`src/rtl/hazard_unit.sv`:
```
// hazard_unit: central stall/flush controller for the five-stage pipeline.
// Produces PC/pipeline-register enables and flushes from cache handshakes,
// load-use detection, branch/jump resolution and halt. It also keeps halt
// state, stall/flush performance counters and a sticky data-memory timeout.
module hazard_unit #(
  parameter int TIMEOUT_CYCLES = 256
) (
  input  logic        CLK,
  input  logic        nRST,
  input  logic        ihit,
  input  logic        dhit,
  input  logic        exmem_dmem_req,
  input  logic        exmem_branch_taken,
  input  logic        exmem_halt,
  input  logic        idex_MemRead,
  input  logic [4:0]  idex_rt,
  input  logic [4:0]  ifid_rs,
  input  logic [4:0]  ifid_rt,
  input  logic        ifid_uses_rt,
  input  logic        id_jump,
  output logic        pc_WEN,
  output logic        ifid_WEN,
  output logic        idex_WEN,
  output logic        exmem_WEN,
  output logic        memwb_WEN,
  output logic        ifid_flush,
  output logic        idex_flush,
  output logic        exmem_flush,
  output logic        memwb_flush,
  output logic        halt_out,
  output logic        mem_timeout,
  output logic [31:0] stall_cycles,
  output logic [31:0] flush_events
);

  // Wait counter only has to reach TIMEOUT_CYCLES-1; it saturates there.
  localparam int CW = (TIMEOUT_CYCLES > 2) ? $clog2(TIMEOUT_CYCLES) : 1;
  localparam logic [CW-1:0] WAIT_LAST = CW'(TIMEOUT_CYCLES - 1);

  typedef enum logic [1:0] {
    RUN     = 2'd0,
    MEMWAIT = 2'd1,
    HALTED  = 2'd2
  } state_e;

  state_e        state_q, state_d;
  logic [CW-1:0] wait_cnt_q, wait_cnt_d;
  logic          timeout_q, timeout_d;
  logic [31:0]   stall_q, stall_d;
  logic [31:0]   flush_cnt_q, flush_cnt_d;

  logic          freeze;
  logic          load_use;
  logic          flush_evt;

  // Hazard detection terms shared by the control decode.
  always_comb begin
    freeze   = exmem_dmem_req && !dhit;
    load_use = idex_MemRead && (idex_rt != 5'd0) &&
               ((idex_rt == ifid_rs) || (ifid_uses_rt && (idex_rt == ifid_rt)));
  end

  // Next-state and enable/flush decode, priority ordered; reset forces flush.
  always_comb begin
    pc_WEN      = 1'b0;
    ifid_WEN    = 1'b0;
    idex_WEN    = 1'b0;
    exmem_WEN   = 1'b0;
    memwb_WEN   = 1'b0;
    ifid_flush  = 1'b0;
    idex_flush  = 1'b0;
    exmem_flush = 1'b0;
    memwb_flush = 1'b0;
    flush_evt   = 1'b0;
    state_d     = state_q;

    if (!nRST) begin
      ifid_flush  = 1'b1;
      idex_flush  = 1'b1;
      exmem_flush = 1'b1;
      memwb_flush = 1'b1;
      state_d     = RUN;
    end else if (state_q == HALTED) begin
      state_d = HALTED;
    end else if (freeze) begin
      state_d = MEMWAIT;
    end else if (exmem_halt) begin
      // Let the halt itself drain into WB while everything else holds.
      memwb_WEN = 1'b1;
      state_d   = HALTED;
    end else begin
      state_d   = RUN;
      pc_WEN    = 1'b1;
      ifid_WEN  = 1'b1;
      idex_WEN  = 1'b1;
      exmem_WEN = 1'b1;
      memwb_WEN = 1'b1;
      if (exmem_branch_taken) begin
        ifid_flush  = 1'b1;
        idex_flush  = 1'b1;
        exmem_flush = 1'b1;
        flush_evt   = 1'b1;
      end else if (load_use) begin
        // Hold PC and IF/ID, push a bubble into ID/EX.
        pc_WEN     = 1'b0;
        ifid_WEN   = 1'b0;
        idex_flush = 1'b1;
      end else if (id_jump) begin
        pc_WEN     = ihit;
        ifid_flush = 1'b1;
        flush_evt  = ihit;
      end else if (!ihit) begin
        pc_WEN     = 1'b0;
        ifid_flush = 1'b1;
      end
    end
  end

  // Counter and timeout next-state.
  always_comb begin
    stall_d     = stall_q;
    flush_cnt_d = flush_cnt_q;
    wait_cnt_d  = '0;
    timeout_d   = timeout_q;

    if (!pc_WEN && (state_q != HALTED)) begin
      stall_d = stall_q + 32'd1;
    end
    if (flush_evt) begin
      flush_cnt_d = flush_cnt_q + 32'd1;
    end
    if ((state_q == MEMWAIT) && (state_d == MEMWAIT)) begin
      wait_cnt_d = (wait_cnt_q == WAIT_LAST) ? wait_cnt_q : wait_cnt_q + CW'(1);
    end
    if ((state_q == MEMWAIT) && freeze && (wait_cnt_q == WAIT_LAST)) begin
      timeout_d = 1'b1;
    end
  end

  // State and counter registers with asynchronous clear.
  always_ff @(posedge CLK or negedge nRST) begin
    if (!nRST) begin
      state_q     <= RUN;
      wait_cnt_q  <= '0;
      timeout_q   <= 1'b0;
      stall_q     <= 32'd0;
      flush_cnt_q <= 32'd0;
    end else begin
      state_q     <= state_d;
      wait_cnt_q  <= wait_cnt_d;
      timeout_q   <= timeout_d;
      stall_q     <= stall_d;
      flush_cnt_q <= flush_cnt_d;
    end
  end

  assign halt_out     = (state_q == HALTED);
  assign mem_timeout  = timeout_q;
  assign stall_cycles = stall_q;
  assign flush_events = flush_cnt_q;

endmodule
```
`config.mk`:
```
export PLATFORM = ihp-sg13g2
export DESIGN_NAME = hazard_unit
export DESIGN_NICKNAME = d
export VERILOG_FILES = /design/src/rtl/hazard_unit.sv
export SDC_FILE = /design/constraint.sdc
export NUM_CORES = 1
export LEC_CHECK = 0
export ABC_AREA = 1
export BUFFER_PORTS_ARGS = -buffer_cell sg13g2_buf_1
export CORE_MARGIN = 24
export CORE_UTILIZATION = 58
export DETAILED_ROUTE_END_ITERATION = 6
export PLACE_DENSITY = 0.88
export SETUP_SLACK_MARGIN = 0.05
export SYNTH_ARGS = -nofsm -noshare
export SYNTH_HDL_FRONTEND = slang
export SYNTH_SLANG_ARGS = --single-unit
```
`constraint.sdc`:
```
create_clock -name CLK -period 5.7 [get_ports CLK]
set_clock_uncertainty 0.05 [all_clocks]
set_input_delay 0.285 -clock CLK [delete_from_list [all_inputs] [get_ports CLK]]
set_output_delay 0.285 -clock CLK [all_outputs]
set_load 0.03 [all_outputs]
```
==> results.sh, run 1 <==
export IMPL_p_per_area_nw_per_um2=166
export IMPL_nFillCells=492
export IMPL_drc=0
export IMPL_synth_cells=389
export IMPL_cts_setup_buffers=0
export IMPL_cts_htree_levels=4
export IMPL_fp_dieW_um=154
export IMPL_peakVddDrop_uv=2350
export IMPL_post_route_period_util_pct=45.9
export IMPL_clk_latency_ps=330
export IMPL_diodes=0
export IMPL_die_area_um2=23900
export IMPL_reg2reg_slack_ps=3080
export IMPL_drive_gt1_share_pct=6.17
export IMPL_crit_chain="inv_2 -> nand2_2 -> nand2_2 -> nor3_2 -> nand2_1 -> nand2_1 -> nand4_1 -> nor3_2 -> nand3_1 -> nor3_2 -> nand3_1 -> nor2_2 -> nand3_1 -> nand2_1 -> nand2_1"
export IMPL_startpoint_type="flip-flop"
export IMPL_synthesis_nets=414
export IMPL_switching_power_mw=0.264
export IMPL_grt_setup_unrepaired="no"
export IMPL_core_um2=10800
export IMPL_cpPeakStageDelay_ps=370
export IMPL_fp_dieH_um=154
export IMPL_ys_types=24
export IMPL_critical_path_most_common_cell="nand2_1"
export IMPL_yosys_area_top_type="dfrbpq_1"
export IMPL_yosysWarnings=1
export IMPL_hold_buffers=0
export IMPL_path_class="flip-flop to flip-flop"
export IMPL_synth_seq_area_share_pct=55.9
export IMPL_clk_pin_slew_ps=30
export IMPL_grt_pass1_wl_mm=19.7
export IMPL_netlist_area_um2=6570
export IMPL_rows=27
export IMPL_synth_area_leaders="dfrbpq_1, xnor2_1, nand2_1"
export IMPL_failed_checks="fanout limit"
export IMPL_critical_path_buf_inv_count=1
export IMPL_synth_comb_area_leader="simple AND/OR/NAND/NOR gates"
export IMPL_area_delta_synth_final_pct=18.3
export IMPL_ant_nets=0
export IMPL_hold_viol=0
export IMPL_swShare_pct=20.5
export IMPL_seq_power_share_pct=61.3
export IMPL_fin_tns_setup_ps=0
export IMPL_syn_area_per_cell_um2=16.9
export IMPL_cp_end_kind="flip-flop"
export IMPL_clock_sinks=75
export IMPL_pin_count=100
export IMPL_clock_path_buffers=2
export IMPL_numPortBuffers=99
export IMPL_critPathMaxFanout=8
export IMPL_post_cts_resized=0
export IMPL_cp_top_family="simple AND/OR/NAND/NOR gates"
export IMPL_status="finished with violations"
export IMPL_maxCapViolCount=0
export IMPL_slew_headroom_pct=83.4
export IMPL_p_clk_share_pct=26.8
export IMPL_setup_viol=0
export IMPL_first_global_vias=2905
export IMPL_antenna_found_initial=0
export IMPL_min_period_ps=2620
export IMPL_synth_seq_cells=75
export IMPL_vias=2839
export IMPL_synth_compound_area_share_pct=4.20
export IMPL_drt_iter0_drc=239
export IMPL_nets=541
export IMPL_synthMuxAreaShare_pct=0
export IMPL_internal_power_mw=1.03
export IMPL_synth_top_area_share_pct=55.9
export IMPL_wl_per_cell_um=23.9
export IMPL_drv_fanout=1
export IMPL_gp_congestion=0.525
export IMPL_grt_usage_pct=7.33
export IMPL_worstMarginPinSlew_ps=416
export IMPL_cts_root_buf="buf_4"
export IMPL_slew_viol_final=0
export IMPL_stdcell_area_um2=7770
export IMPL_postPlaceCellArea_um2=7350
export IMPL_fmax_ghz=0.382
export IMPL_comb_power_share_pct=11.9
export IMPL_grt_ovfl_total=0
export IMPL_cts_tree="built"
export IMPL_wl_mm=12.4
export IMPL_first_pass_iters=4
export IMPL_synthSimpleGateAreaFrac_pct=21.8
export IMPL_dp_hpwl_mm=10.2
export IMPL_p_leak_nw=234
export IMPL_viasPerCell=5.47
export IMPL_synth_xor_area_share_pct=13.0
export IMPL_grt_max_degree=17
export IMPL_cp_data_arrival_time_ps=2780
export IMPL_required_ps=5860
export IMPL_num_tap_cells=0
export IMPL_hp_class="input pin to flip-flop"
export IMPL_cts_made_buffers=17
export IMPL_crit_slowest_cell="nand4_1"
export IMPL_initial_core_util_pct=60.7
cell families (layout without fill, tap and decap cells):
family                    after synthesis  count (layout)
AOI/OAI and AO/OA                      30              30
buffers and inverters                  59             189
xor gates and xnor gates               59              59
and+or+nand+nor                       166             166
DFF                                    75              75
per-layer routing:
| metal | vias to the layer above | GRT usage (%) | wire length (µm) |
|---|---|---|---|
| Metal1 | 1542 | - | - |
| Metal2 | 1242 | 19.7 | 7020 |
| Metal3 | 55 | 10.7 | 5100 |
| Metal4 | 0 | 0 | 291 |
| Metal5 | - | 0 | 0 |
cell usage after synthesis (all sizes together):
| cell | instances |
|---|---|
| buf | 3 |
| nand3 | 17 |
| o21ai | 12 |
| xor2 | 17 |
| inv | 56 |
| nor4 | 3 |
| dfrbpq | 75 |
| xnor2 | 42 |
| and2 | 1 |
| nand2 | 68 |
| nor2b | 16 |
| and3 | 3 |
| a22oi | 2 |
| or2 | 1 |
| nor3 | 15 |
| nor2 | 29 |
| nand4 | 9 |
| a21oi | 16 |
| nand2b | 4 |
through the flow:
stage          power [mW]  hold slack (ps)  setup slack (ps)  std cells  utilization [%]
6_report             1.29              102              3080        519             71.8
3_3_place_gp        0.946              219              3030        497             67.9
4_1_cts              1.30             89.7              3080        519             71.8
5_1_grt              1.34             86.1              2680        519             71.8
3_5_place_dp        0.953              226              2820        497             67.9
2_1_floorplan       0.891              224              3470        389                -
worst paths after layout:
kind                                       start                to  depth (start not counted)
min in group asynchronous                   nRST   stall_cycles[4]                          1
max in group asynchronous                   nRST  flush_events[20]                          5
worst min register to register  stall_cycles[23]  stall_cycles[23]                          1
worst min-delay path                  exmem_halt        state_q[1]                          3
worst max register to register        state_q[0]  flush_events[30]                         15
worst max-delay path                  state_q[0]  flush_events[30]                         15
layout by cell type, fill, tap and decap left out, drive strengths merged:
cell	synthesis	routed
buf	3	128
dfrbpq	75	75
nand2	68	68
inv	56	61
xnor2	42	42
nor2	29	29
xor2	17	17
nand3	17	17
nor2b	16	16
a21oi	16	16
nor3	15	15
o21ai	12	12
nand4	9	9
nand2b	4	4
nor4	3	3
and3	3	3
a22oi	2	2
or2	1	1
and2	1	1
worst reg2reg max path: cells and delay by family, from the launching register on:
kind                   cells  stage delay [ps]
AND/OR/NAND/NOR           14             2230
flip-flops                 1              180
buffers and inverters      1               40
final cells by class:
| cell class | instances | area [µm²] | share of cell area, % |
|---|---|---|---|
| multi-input cells | 255 | 2570 | 33.0 |
| repair buffers | 111 | 806 | 10.4 |
| clock buffers | 17 | 392 | 5.04 |
| inverters | 56 | 307 | 3.94 |
| clock inverters | 5 | 27.2 | 0.350 |
| flip-flops and latches | 75 | 3670 | 47.3 |
power by group through the flow:
stage | sequential, mW | clock (mW) | combinational [mW]
finish | 0.791 | 0.345 | 0.154
global route | 0.795 | 0.372 | 0.169
CTS | 0.791 | 0.353 | 0.156
detailed placement | 0.798 | 0 | 0.155
global placement | 0.795 | 0 | 0.151
floorplan | 0.834 | 0 | 0.0577
flip-flops by register name, summed over array words and instances, names as in the netlist:
name / flops
flush_events: 32
mem_timeout: 1
stall_cycles: 32
state_q: 2
wait_cnt_q: 8
Power figures use the tool's default switching activity.
==> inputs of run 2 (changes only) <==
Settings changed: ABC_AREA 1 to 0, CORE_UTILIZATION 58 to 54, PLACE_DENSITY 0.88 to 0.82.
Clock period 5.7 ns to 2.6 ns, I/O delays scaled along.
==> run 2 against run 1 <==
- the flow still finishes with violations (fanout limit)
- die area rose by 6.4%
- hold slack worse by 75 ps
- wire length is 2.2% higher
==> results.sh, run 2 <==
export IMPL_wl_per_cell_um=25.7
export IMPL_yosys_area_top_type="dfrbpq_1"
export IMPL_slew_headroom_pct=82.1
export IMPL_area_delta_synth_final_pct=18.6
export IMPL_min_period_ps=1780
export IMPL_dp_hpwl_mm=10.2
export IMPL_synth_top_area_share_pct=54.9
export IMPL_grt_setup_unrepaired="no"
export IMPL_ant_nets=0
export IMPL_maxCapViolCount=0
export IMPL_peakVddDrop_uv=6840
export IMPL_cpPeakStageDelay_ps=320
export IMPL_finalWorstSetupSlack_ps=821
export IMPL_final_common_cell="buf_1"
export IMPL_synthTopCellsByCount="dfrbpq_1, xnor2_1, xor2_1, nand4_1, nand3_1"
export IMPL_critPathMaxFanout=5
export IMPL_ff_latch_area_um2=3670
export IMPL_critical_path_buf_inv_count=0
export IMPL_antenna_found_initial=0
export IMPL_postLayoutCoreUtil_pct=67.6
export IMPL_synthesis_nets=385
export IMPL_grt_max_degree=17
export IMPL_routed_wl_metal3_mm=6.19
export IMPL_initial_core_util_pct=57.0
export IMPL_hp_class="input pin to flip-flop"
export IMPL_p_per_area_nw_per_um2=350
export IMPL_crit_slowest_cell="nor3_1"
export IMPL_first_pass_iters=4
export IMPL_rows=28
export IMPL_p_leak_nw=282
export IMPL_final_cell_mix="buf_1, dfrbpq_1, xnor2_1, xor2_1, nand4_1"
export IMPL_cts_setup_buffers=0
export IMPL_num_tap_cells=0
export IMPL_route_metal4_wl_um=139
export IMPL_post_place_cells=468
export IMPL_fp_dieW_um=159
export IMPL_fmax_ghz=0.562
export IMPL_slew_viol_final=0
export IMPL_clock_sinks=75
export IMPL_grt_ovfl_total=0
export IMPL_syn_area_per_cell_um2=18.6
export IMPL_critical_path_most_common_cell="nand4_1"
export IMPL_fp_dieH_um=159
export IMPL_hold_ws_ps=27.4
export IMPL_drc=0
export IMPL_diodes=0
export IMPL_synth_cells=360
export IMPL_worstMarginPinSlew_ps=448
export IMPL_yosysWarnings=1
export IMPL_postPlaceCellArea_um2=7470
export IMPL_crit_chain="nand4_1 -> nor4_1 -> nand4_1 -> nor3_1 -> nand4_1 -> xnor2_1"
export IMPL_failed_checks="fanout limit"
export IMPL_cts_tree="built"
export IMPL_first_global_vias=3044
export IMPL_startpoint_type="flip-flop"
export IMPL_netlist_area_um2=6690
export IMPL_hold_viol=0
export IMPL_layout_cells_non_filler=493
export IMPL_core_um2=11700
export IMPL_fin_tns_setup_ps=0
export IMPL_die_area_um2=25400
export IMPL_cts_root_buf="buf_4"
export IMPL_post_cts_resized=0
export IMPL_multi_input_area_um2=2820
export IMPL_drive_gt1_share_pct=4.06
export IMPL_clock_path_buffers=2
export IMPL_grt_pass1_wl_mm=20.2
export IMPL_synth_seq_cells=75
export IMPL_grt_usage_pct=6.93
export IMPL_cp_data_arrival_time_ps=1930
export IMPL_numPortBuffers=99
export IMPL_clk_latency_ps=330
export IMPL_post_route_period_util_pct=68.4
export IMPL_synth_most_common_cell="dfrbpq_1"
export IMPL_nets=515
export IMPL_cp_top_family="simple AND/OR/NAND/NOR gates"
export IMPL_stdcell_area_um2=7940
export IMPL_vias=2952
export IMPL_status="finished with violations"
export IMPL_setup_viol=0
export IMPL_clk_pin_slew_ps=30
export IMPL_cts_htree_levels=4
export IMPL_synth_flop_cell="dfrbpq_1"
export IMPL_ys_types=26
export IMPL_synth_seq_area_share_pct=54.9
export IMPL_totalPowerFinal_mw=2.77
export IMPL_required_ps=2750
export IMPL_pin_count=100
export IMPL_nFillCells=562
export IMPL_cp_end_kind="flip-flop"
export IMPL_gp_congestion=0.606
export IMPL_synth_area_leaders="dfrbpq_1, xnor2_1, xor2_1"
export IMPL_cts_made_buffers=17
export IMPL_viasPerCell=5.99
export IMPL_drt_metal2_wl_mm=6.34
export IMPL_pre_cts_ws_ps=733
export IMPL_drv_fanout=1
export IMPL_wl_mm=12.7
export IMPL_reg2reg_slack_ps=820
export IMPL_path_class="flip-flop to flip-flop"
export IMPL_drt_iter0_drc=144
run 2: cell types whose count changed after synthesis, moves of 14 or more:
| cell | before | now |
|---|---|---|
| nand2_1 | 63 | 22 |
| inv_1 | 55 | 16 |
| nand4_1 | 9 | 27 |
| and2_1 | 1 | 16 |
| nor2b_1 | 16 | 2 |
| xor2_1 | 17 | 31 |
run 2: layout make-up:
class | instances | area share [%]
flip-flops and latches | 75 | 46.3
repair buffers | 125 | 11.8
multi-input cells | 255 | 35.6
clock inverters | 5 | 0.343
inverters | 16 | 1.10
clock buffers | 17 | 4.94
run 2: kinds of logic (layout without fill, tap and decap cells):
kind of cell           Yosys count  in the layout  share of synthesized area [%]
AND/OR/NAND/NOR                153            153                           22.0
XOR/XNOR                        76             76                           16.5
flip-flops                      75             75                           54.9
buffers and inverters           30            163                           2.93
AO/OA/AOI/OAI                   26             26                           3.66
run 2: worst paths after layout:
| kind | cells past startpoint | start | end |
|---|---|---|---|
| max | 6 | stall_cycles[12] | stall_cycles[29] |
| min | 3 | nRST | state_q[1] |
| max reg2reg | 6 | stall_cycles[12] | stall_cycles[29] |
| min reg2reg | 1 | stall_cycles[31] | stall_cycles[31] |
| max in group asynchronous | 6 | nRST | stall_cycles[29] |
| min in group asynchronous | 2 | nRST | flush_events[3] |
run 2: metal layers:
metal / global-route usage [%] / part of all wire [%] / vias up
Metal1: - / - / 1558
Metal2: 16.4 / 50 / 1347
Metal3: 11.8 / 49 / 45
Metal4: 0 / 1.1 / 2
Metal5: 0 / 0.024 / -
run 2: report_power, final:
| group | switching [mW] | internal [mW] |
|---|---|---|
| registers | 0.0515 | 1.66 |
| clock network | 0.298 | 0.468 |
| logic | 0.194 | 0.0984 |
| total | 0.543 | 2.23 |
run 2: what timing repair did:
action	CTS	global route
hold buffers	3	0
endpoints found under the setup margin	0	0
hold endpoints to repair	2	0
run 2: worst min-delay path, delay by kind of cell:
family,cells,cell delay (ps)
simple gates,1,50
buf+inv,2,190
